**config.mk**
```make
export PLATFORM = ihp-sg13g2
export DESIGN_NAME = regfile_writeback_queue
export DESIGN_NICKNAME = d
export VERILOG_FILES = /design/src/rtl/regfile_writeback_queue.sv
export SDC_FILE = /design/constraint.sdc
export NUM_CORES = 1
export LEC_CHECK = 0
export BUFFER_PORTS_ARGS = -buffer_cell sg13g2_buf_1
export CAP_MARGIN = 30
export CELL_PAD_IN_SITES_DETAIL_PLACEMENT = 0
export CELL_PAD_IN_SITES_GLOBAL_PLACEMENT = 1
export CORE_MARGIN = 20
export CORE_UTILIZATION = 46
export DETAILED_ROUTE_END_ITERATION = 10
export PLACE_DENSITY = 0.9
export RECOVER_POWER = 25
export SLEW_MARGIN = 20
export SYNTH_ARGS = -nofsm -noshare
export SYNTH_HDL_FRONTEND = slang
export SYNTH_SLANG_ARGS = --single-unit
```
**constraint.sdc**
```tcl
create_clock -name Clk -period 1.9 [get_ports Clk]
set_clock_uncertainty 0.2 [all_clocks]
set_input_delay 0.19 -clock Clk [delete_from_list [all_inputs] [get_ports Clk]]
set_output_delay 0.19 -clock Clk [all_outputs]
set_load 0.05 [all_outputs]
```
**src/rtl/regfile_writeback_queue.sv**
```systemverilog
// Writeback queue driving the RegisterFile write port, with forwarding of pending values.
// Optional feature: define REGWB_COALESCE_EN to merge back-to-back writes to the same register.
module regfile_writeback_queue #(
  parameter int DEPTH   = 4,
  parameter bit DROP_R0 = 1'b1
) (
  input  logic        Clk,
  input  logic        Reset,
  input  logic        in_valid,
  output logic        in_ready,
  input  logic [4:0]  in_reg,
  input  logic [31:0] in_data,
  input  logic        wb_hold,
  output logic        RegWrite,
  output logic [4:0]  wr_reg,
  output logic [31:0] wr_data,
  input  logic [4:0]  rd_reg1,
  input  logic [4:0]  rd_reg2,
  output logic        fwd_hit1,
  output logic [31:0] fwd_data1,
  output logic        fwd_hit2,
  output logic [31:0] fwd_data2
);

  localparam int PW = $clog2(DEPTH);
  localparam int CW = $clog2(DEPTH + 1);

  logic [4:0]    q_reg  [DEPTH];
  logic [31:0]   q_data [DEPTH];
  logic [PW-1:0] head;
  logic [PW-1:0] tail;
  logic [CW-1:0] count;

  logic push;
  logic pop;
  logic alloc;
  logic coalesce;

  assign pop  = (count != '0) && !wb_hold;
  assign push = in_valid && in_ready && !(DROP_R0 && (in_reg == 5'd0));

`ifdef REGWB_COALESCE_EN
  logic [PW-1:0] last;
  logic          tail_match;

  assign last       = tail - PW'(1);
  assign tail_match = (count != '0) && (q_reg[last] == in_reg);
  assign in_ready   = (count != CW'(DEPTH)) | tail_match;
  // The youngest entry may be leaving this cycle; then allocate normally.
  assign coalesce   = push && tail_match && !(pop && (count == CW'(1)));
`else
  assign in_ready   = (count != CW'(DEPTH));
  assign coalesce   = 1'b0;
`endif

  assign alloc = push && !coalesce;

  always_ff @(posedge Clk) begin
    if (Reset) begin
      count    <= '0;
      head     <= '0;
      tail     <= '0;
      RegWrite <= 1'b0;
      wr_reg   <= '0;
      wr_data  <= '0;
    end else begin
      if (pop) begin
        RegWrite <= 1'b1;
        wr_reg   <= q_reg[head];
        wr_data  <= q_data[head];
        head     <= head + PW'(1);
      end else begin
        RegWrite <= 1'b0;
      end
      if (alloc) begin
        tail <= tail + PW'(1);
      end
      count <= count + CW'(alloc) - CW'(pop);
    end
  end

  always_ff @(posedge Clk) begin
    if (!Reset) begin
      if (alloc) begin
        q_reg[tail]  <= in_reg;
        q_data[tail] <= in_data;
      end
`ifdef REGWB_COALESCE_EN
      else if (coalesce) begin
        q_data[last] <= in_data;
      end
`endif
    end
  end

  // Oldest to youngest so later matches override; the output register is oldest of all.
  always_comb begin
    logic [PW-1:0] idx;
    fwd_hit1  = 1'b0;
    fwd_data1 = '0;
    fwd_hit2  = 1'b0;
    fwd_data2 = '0;
    idx       = '0;
    if (RegWrite && (wr_reg == rd_reg1)) begin
      fwd_hit1  = 1'b1;
      fwd_data1 = wr_data;
    end
    if (RegWrite && (wr_reg == rd_reg2)) begin
      fwd_hit2  = 1'b1;
      fwd_data2 = wr_data;
    end
    for (int i = 0; i < DEPTH; i++) begin
      idx = head + PW'(i);
      if (CW'(i) < count) begin
        if (q_reg[idx] == rd_reg1) begin
          fwd_hit1  = 1'b1;
          fwd_data1 = q_data[idx];
        end
        if (q_reg[idx] == rd_reg2) begin
          fwd_hit2  = 1'b1;
          fwd_data2 = q_data[idx];
        end
      end
    end
    if (DROP_R0 && (rd_reg1 == 5'd0)) begin
      fwd_hit1  = 1'b0;
      fwd_data1 = '0;
    end
    if (DROP_R0 && (rd_reg2 == 5'd0)) begin
      fwd_hit2  = 1'b0;
      fwd_data2 = '0;
    end
  end

endmodule

```
==> summary.txt, run 1 <==
max-fanout violation count: 1
Final HPWL DP: 50000 um
fmax: 378 MHz
vias in the first global route: 12749
Switching Share: 24.6%
Tmin final: 2.64 ns
Avg WL per Cell: 33.2 um
clk buf depth: 3
syn avg cell area: 20.4 sq um
slew margin rel.: 85.0%
Pwr Density: 443 mW/mm^2
first-pass GRT wire length: 97000 um
clock power share: 25.2%
Via density: 6.52
run status: finished with violations
Final Cycle Share: 139%
ANT cells: 0
design area: 0.0345 sq mm
Final Hold Viols: 0
count of final setup violators: 66
FILL cells: 2655
worst hold path type: reg -> reg
internal cell power: 11500 uW
switching pwr: 3760 uW
Die Ht: 279 um
Setup crit end kind: primary output
layout cell share with drive strength beyond 1: 17.5%
Worst-Skew Late Latency: 0.38 ns
failing checks: fanout limit, setup timing
Mapped Area: 0.0264 sq mm
post-route ant nets: 0
Post-layout nets: 2000
GP Congestion: 0.533
post-synthesis compound-gate area fraction: 12.5%
largest net degree at the start of global routing: 17
Remaining DRCs: 0
worst setup margin: -0.744 ns
Placeable Area: 0.0560 sq mm
Main synth FF type: dfrbpq_1
max reg flops: 128
XOR/XNOR Fraction of Synth Area: 2.75%
post-synthesis cell type count: 40
Worst Tran Pin Value: 0.377 ns
Setup CP Type: reg -> out
register area share after synthesis: 36.2%
Core Util, Final: 61.5%
DRT iter0 DRCs: 870
leakage: 1.69 uW
Num Clock Sinks: 195
CTS tree: built
CP startpoint kind: register
Final Slew Violations: 0
Tot GR Track Use: 10.7%
# port buffers: 155
Inserted Clock Buffers: 49
vias post-DR: 12719
RSZ-0062 raised after global routing: yes
FF+latch count, synth: 195
tap cells: 0
area post-placement: 0.0312 sq mm
largest family of logic cells by synthesized area: multiplexers
Peak VDD IR: 0.0134 V
Die W: 279 um
final wirelength: 64800 um
gr ovfl total: 0
Max Fanout on Critical Path: 7
max_cap viols: 0
area delta synth->final: 30.7%
Starting Density: 47.1%
H-tree levels: 5
simple-gate share of the synthesized area: 6.78%
setup TNS: -44.80 ns
WP data required: 1.51 ns
part of the power in registers: 49.5%
Root Driver: buf_8
DIE AREA: 0.0781 sq mm
Comb pwr share: 25.3%
Ports: 156
router iterations before antenna repair: 5
initial antenna violation count: 0
Ys Warns: 1
post-synthesis mux area share: 31.6%
row cnt: 62
Clock Pin Slew Worst Setup and Hold Paths: 0.03 ns
Synth Instances: 1292
WP data arrival: 2.25 ns
## logic make-up after synthesis
kind of cell,count (synthesis)
mux,364
compound gates,311
simple gates,200
flops,195
buf+inv,171
xor+xnor,50
other cells,1
## power by group through the flow
stage | Sequential (uW) | Combinational (uW) | Clock (uW)
floorplan | 7390 | 2790 | 0
global placement | 7510 | 3530 | 0
detailed placement | 7580 | 3630 | 0
CTS | 7550 | 3770 | 3870
global route | 7660 | 4100 | 4040
finish | 7560 | 3860 | 3850
## per-stage QoR
step                std cells  hold slack, ns  total power, uW  worst slack (ns)
floorplan                1486           0.119            10200            -0.250
global placement         1821           0.119            11000            -0.526
detailed placement       1821           0.118            11200            -0.495
CTS                      1941           0.129            15200            -0.716
global route             1952           0.150            15800            -0.877
finish                   1952           0.129            15300            -0.744
## placed cells by master, fill, tap and decap left out, types with 33 or more instances in the layout
cell type / synthesis / routed
dlygate4sd3_1: 0 / 39
mux2_2: 34 / 34
mux2_1: 246 / 246
mux4_1: 84 / 84
a221oi_1: 33 / 33
a21oi_1: 47 / 42
buf_16: 11 / 33
buf_8: 45 / 172
a21o_1: 33 / 33
nand2b_1: 38 / 37
nand2_1: 83 / 81
buf_2: 37 / 49
o21ai_1: 100 / 100
buf_1: 44 / 318
a22oi_1: 97 / 97
tiehi: 1 / 195
dfrbpq_1: 195 / 191
## metal layers
metal / vias up / track usage [%] / routed length (um)
Metal1: 6229 / - / -
Metal3: 540 / 16.7 / 27700
Metal5: - / 0 / 50
Metal2: 5944 / 27.1 / 33700
Metal4: 6 / 0.227 / 3400
## worst max-delay path, stage by stage (launching register included)
cell      delay, ns
dfrbpq_2       0.25
buf_1          0.12
mux2_2         0.21
nand3_1        0.07
nand3_1        0.10
nor4_2         0.22
and2_2         0.20
buf_8          0.12
buf_1          0.08
mux2_2         0.17
o21ai_1        0.19
buf_8          0.15
## cell type report
cell class,count,area (sq um),area share [%]
Multi-Input combinational cell,925,14200,41.3
Sequential cell,195,9560,27.7
Timing Repair Buffer,576,7660,22.2
Clock buffer,51,1520,4.41
Tie cell,195,1420,4.11
Inverter,7,47.2,0.137
Clock inverter,3,16.3,0.0474
## path summary, 6_finish.rpt
kind / depth (start not counted) / slack [ns] / endpoint / startpoint
hold / removal: 2 / 0.13 / wr_data[17]$_SDFFE_PP0P_ / wr_data[17]$_SDFFE_PP0P_
hold reg to reg: 2 / 0.13 / wr_data[17]$_SDFFE_PP0P_ / wr_data[17]$_SDFFE_PP0P_
setup / recovery: 11 / -0.74 / fwd_data1[20] / head[0]$_SDFFE_PP0P_
setup reg to reg: 10 / 0.07 / q_data[0][8]$_DFFE_PP_ / count[2]$_SDFF_PP0_
## synth_stat cells (3+ instances only)
| library cell | number | share of area [%] |
|---|---|---|
| xnor2_1 | 29 | 1.6 |
| buf_4 | 27 | 1.5 |
| a21o_1 | 33 | 1.6 |
| a21oi_1 | 47 | 1.6 |
| nand2b_1 | 38 | 1.3 |
| nand3_1 | 7 | 0.24 |
| mux2_1 | 246 | 17 |
| buf_8 | 45 | 4.0 |
| mux2_2 | 34 | 2.6 |
| o21ai_1 | 100 | 3.4 |
| and3_1 | 3 | 0.14 |
| xor2_1 | 21 | 1.2 |
| nand3b_1 | 3 | 0.14 |
| a221oi_1 | 33 | 1.8 |
| nor4_1 | 8 | 0.33 |
| buf_1 | 44 | 1.2 |
| nor2b_1 | 8 | 0.28 |
| nor2_1 | 15 | 0.41 |
| buf_2 | 37 | 1.3 |
| nor3_1 | 8 | 0.28 |
| mux4_1 | 84 | 12 |
| nand4_1 | 4 | 0.17 |
| nand2_1 | 83 | 2.3 |
| a22oi_1 | 97 | 4.0 |
| nor4_2 | 5 | 0.41 |
| dfrbpq_1 | 195 | 36 |
| buf_16 | 11 | 1.9 |
| inv_1 | 4 | 0.083 |
| and2_1 | 7 | 0.24 |
## repair_timing
action / in CTS / in global routing
hold endpoints to repair: 152 / 0
endpoints found under the setup margin: 102 / 144
hold buffers: 39 / 0
setup buffers: 36 / 27
gates resized for setup: 63 / 37
pin swaps: 43 / 35
gates cloned: 0 / 0
No activity file was read; power rests on OpenSTA's default activity.
==> run 2, diff against run 1 <==
- BUFFER_PORTS_ARGS: -buffer_cell sg13g2_buf_1 -> not set
- CORE_UTILIZATION: 46 -> 49
- DONT_BUFFER_PORTS: not set -> 1
==> summary.txt, run 2 (synthesis gave the netlist of run 1 again) <==
run status: finished with violations
failing checks: fanout limit, setup timing
H-tree levels: 5
tap cells: 0
DRT iter0 DRCs: 1079
most frequent cells in the layout: 246 x mux2_1, 215 x buf_1, 195 x tiehi
layout cell share with drive strength beyond 1: 18.3%
Final Cycle Share: 143%
Num Clock Sinks: 195
Metal3 Wirelength: 27500 um
Die W: 272 um
Tot GR Track Use: 11.3%
commonest non-fill, non-tap cell in the layout: mux2_1
WP data arrival: 2.32 ns
Placeable Area: 0.0525 sq mm
worst hold path type: in -> reg
Post-layout nets: 1891
ANT cells: 0
Via density: 6.88
max reg flops: 128
RSZ-0062 raised after global routing: yes
multi-input gate area in the final layout: 0.0142 sq mm
router iterations before antenna repair: 5
Crit path top cell by count: buf_8
# port buffers: 0
vias post-DR: 12685
count of final setup violators: 66
Cell Chain, Critical Path: mux4_1 > xor2_1 > nor4_2 > buf_2 > and2_2 > buf_8 > buf_8 > a22oi_1 > mux2_2 > o21ai_1 > buf_8
max-fanout violation count: 1
Avg WL per Cell: 35.9 um
Pwr Density: 457 mW/mm^2
Worst Tran Pin Value: 0.380 ns
Final Hold Viols: 0
routed length on Metal2: 34000 um
final wirelength: 66200 um
slew margin rel.: 84.8%
Placed Cells: 1703
worst setup margin: -0.812 ns
Critical Path Max Stage Delay: 0.29 ns
CP startpoint kind: register
post-route ant nets: 0
GP Congestion: 0.537
Max Fanout on Critical Path: 8
max_cap viols: 0
gr ovfl total: 0
Final Slew Violations: 0
Root Driver: buf_8
FILL cells: 2424
Setup WS pre-CTS: -0.493 ns
Pwr Total: 15200 uW
Ports: 156
first-pass GRT wire length: 96800 um
Peak VDD IR: 0.00839 V
WP data required: 1.51 ns
vias in the first global route: 12577
CP max stage cell: mux4_1
Starting Density: 50.3%
WHS: 0.0299 ns
largest net degree at the start of global routing: 47
Die Ht: 272 um
initial antenna violation count: 0
clk buf depth: 3
fmax: 369 MHz
leakage: 1.52 uW
Tmin final: 2.71 ns
setup TNS: -48.91 ns
row cnt: 60
Clock Pin Slew Worst Setup and Hold Paths: 0.03 ns
Remaining DRCs: 0
Hold Path Origin: in_valid
Inserted Clock Buffers: 49
Metal4 routed WL: 4450 um
DIE AREA: 0.0740 sq mm
FF+latch area: 0.00957 sq mm
Setup CP Type: reg -> out
Worst-Skew Late Latency: 0.38 ns
Final Non-Filler Cells: 1844
CTS tree: built
Setup crit end kind: primary output
Final HPWL DP: 49000 um
area delta synth->final: 26.1%
==> run 2: cell types whose count changed in the layout (fill, tap and decap cells not counted), sizes merged <==
cell         change
buf            -110
dlygate4sd3      +2
==> run 2: layout make-up <==
| class | count | area share (%) |
|---|---|---|
| tie | 195 | 4.25 |
| sequential | 195 | 28.8 |
| multi-input combinational | 925 | 42.8 |
| timing repair buffer | 467 | 19.4 |
| clock inverter | 3 | 0.0491 |
| inverter | 7 | 0.142 |
| clock buffer | 52 | 4.59 |
==> run 2: worst max-delay path: cells and delay by family, from the launching register on <==
| kind | cells | cell delay (ns) |
|---|---|---|
| buf+inv | 4 | 0.49 |
| compound gates | 2 | 0.24 |
| flops | 1 | 0.27 |
| mux | 2 | 0.45 |
| xor+xnor | 1 | 0.14 |
| simple gates | 2 | 0.35 |
==> run 2: final timing paths <==
kind	to	slack, ns	depth (start not counted)
min	tail[0]$_SDFFE_PP0P_	0.03	5
max	fwd_data1[22]	-0.81	11
min reg2reg	q_data[3][0]$_DFFE_PP_	0.14	1
max reg2reg	wr_data[13]$_SDFFE_PP0P_	0.10	7
==> run 2: routing by layer <==
layer   global-route usage [%]  share of wire (%)  vias to the layer above
Metal1                       -                  -                     6004
Metal2                    28.9                 51                     5957
Metal3                    16.9                 42                      706
Metal4                   0.743                6.7                       18
Metal5                   0.112               0.26                        -
==> run 2: timing repair <==
action / 4_1_cts / 5_1_grt
setup endpoints to repair: 67 / 152
hold buffers: 41 / 0
pin swaps: 21 / 19
gates cloned: 0 / 0
setup buffers: 22 / 18
hold endpoints to repair: 195 / 0
resized for setup: 44 / 34
==> run 2: per-stage QoR <==
step	area [sq um]	util [%]
2_1_floorplan	27800	-
3_3_place_gp	30200	57.5
3_5_place_dp	30200	57.5
4_1_cts	32900	62.6
5_1_grt	33300	63.4
6_report	33300	63.4
==> run 2: power by group <==
group / internal (uW) / switching [uW]
Clock: 2520 / 1350
Combinational: 2060 / 1630
Sequential: 6880 / 745
==> run 3, diff against run 2 <==
- CORE_UTILIZATION: 49 -> 54
- PLACE_DENSITY: 0.9 -> 0.94
- clock period: 1.9 -> 2.6 ns (I/O delays scaled with it)
==> summary.txt, run 3 (synthesis gave the netlist of run 1 again) <==
Tot GR Track Use: 11.6%
Worst-Skew Late Latency: 0.38 ns
failing checks: fanout limit, setup timing
area delta synth->final: 21.5%
clk buf depth: 3
FILL cells: 2067
Starting Density: 55.4%
Max Fanout on Critical Path: 6
worst setup margin: -0.108 ns
WP data arrival: 2.25 ns
Inserted Clock Buffers: 49
largest net degree at the start of global routing: 47
final wirelength: 63100 um
tap cells: 0
commonest non-fill, non-tap cell in the layout: mux2_1
Num Clock Sinks: 195
Setup crit end kind: primary output
initial antenna violation count: 0
WHS: 0.0375 ns
most frequent cells in the layout: 246 x mux2_1, 195 x tiehi, 192 x dfrbpq_1
H-tree levels: 5
row cnt: 57
layout cell share with drive strength beyond 1: 17.6%
ANT cells: 0
DRT iter0 DRCs: 927
Placeable Area: 0.0476 sq mm
max reg flops: 128
Metal4 routed WL: 4110 um
CP startpoint kind: register
routed length on Metal2: 31700 um
Worst Reg2Reg Path Length in Cells: 10
Final HPWL DP: 45500 um
first-pass GRT wire length: 91800 um
Setup CP Type: reg -> out
run status: finished with violations
CP max stage cell: dfrbpq_2
WP data required: 2.14 ns
post-route ant nets: 0
setup TNS: -3.56 ns
leakage: 1.28 uW
slew margin rel.: 76.4%
Peak VDD IR: 0.00624 V
fmax: 369 MHz
max_cap viols: 0
Final Hold Viols: 0
Via density: 7.19
Die Ht: 261 um
vias post-DR: 12238
Die W: 261 um
CTS tree: built
Worst Tran Pin Value: 0.592 ns
Crit path top cell by count: buf_8
CP top delay family: buffers and inverters
WP buf/inv: 6
Clock Pin Slew Worst Setup and Hold Paths: 0.03 ns
Cell Chain, Critical Path: buf_8 > mux4_1 > buf_1 > xnor2_1 > nor4_2 > nand3_1 > nor3_2 > buf_2 > buf_8 > buf_16 > a22oi_1 > o21ai_1 > buf_8
Final Slew Violations: 0
Pwr Density: 339 mW/mm^2
Ports: 156
router iterations before antenna repair: 5
Avg WL per Cell: 37.0 um
Metal3 Wirelength: 27200 um
# port buffers: 0
vias in the first global route: 11953
max-fanout violation count: 1
worst hold path type: in -> reg
Tmin final: 2.71 ns
count of final setup violators: 60
RSZ-0062 raised after global routing: yes
Post-layout nets: 1753
gr ovfl total: 0
critical path depth: 13
Remaining DRCs: 0
Critical Path Max Stage Delay: 0.26 ns
Root Driver: buf_8
Final Cycle Share: 104%
GP Congestion: 0.546
hold depth: 3
DIE AREA: 0.0681 sq mm
## run 3: cell count changes in the layout (fill, tap and decap cells not counted), sizes merged
cell,previous run,this run
buf,478,339
dlygate4sd3,41,39
## run 3: per-layer routing
layer	vias up	part of all wire, %	track usage (%)
Metal2	5870	50	29.1
Metal5	-	0.15	0
Metal3	629	43	18.0
Metal1	5723	-	-
Metal4	16	6.5	0.436
## run 3: tightest hold or removal path: stages
cell and delay [ns]:
nor2_1 0.17, nand2_1 0.09, a21oi_1 0.05
## run 3: what timing repair did
item	CTS	global route
setup endpoints to repair	66	66
setup buffers	31	17
pin swaps	43	51
endpoints found under the hold margin	195	0
hold buffers	39	0
resized for setup	114	61
## run 3: final cells by class
class	count	area (sq um)	area share, %
Clock buffer	49	1500	4.69
Tie cell	195	1420	4.42
Multi-Input combinational cell	925	14200	44.4
Clock inverter	3	16.3	0.0509
Timing Repair Buffer	329	5280	16.5
Inverter	7	47.2	0.147
Sequential cell	195	9560	29.8
## run 3: report_power, final
group | total [uW] | internal (uW) | switching [uW]
registers | 5640 | 5030 | 616
logic | 2440 | 1390 | 1060
clock network | 2790 | 1830 | 961
## run 3: final timing paths
check,from,end,slack [ns]
min,wb_hold,wr_data[31]$_SDFFE_PP0P_,0.04
min reg2reg,q_data[3][23]$_DFFE_PP_,q_data[3][23]$_DFFE_PP_,0.14
max reg2reg,count[2]$_SDFF_PP0_,q_data[0][25]$_DFFE_PP_,0.38
max,head[0]$_SDFFE_PP0P_,fwd_data1[2],-0.11
## run 3: stage by stage
stage | worst slack (ns) | cell area [sq um] | cells | total power [uW] | utilization (%)
floorplan | 0.342 | 27800 | 1486 | 7440 | -
finish | -0.108 | 32100 | 1703 | 10900 | 67.4
global placement | 0.0480 | 28300 | 1562 | 7750 | 59.4
detailed placement | -0.00675 | 28300 | 1562 | 7860 | 59.4
global route | -0.219 | 32100 | 1703 | 11200 | 67.4
CTS | -0.102 | 31400 | 1683 | 10800 | 66.0
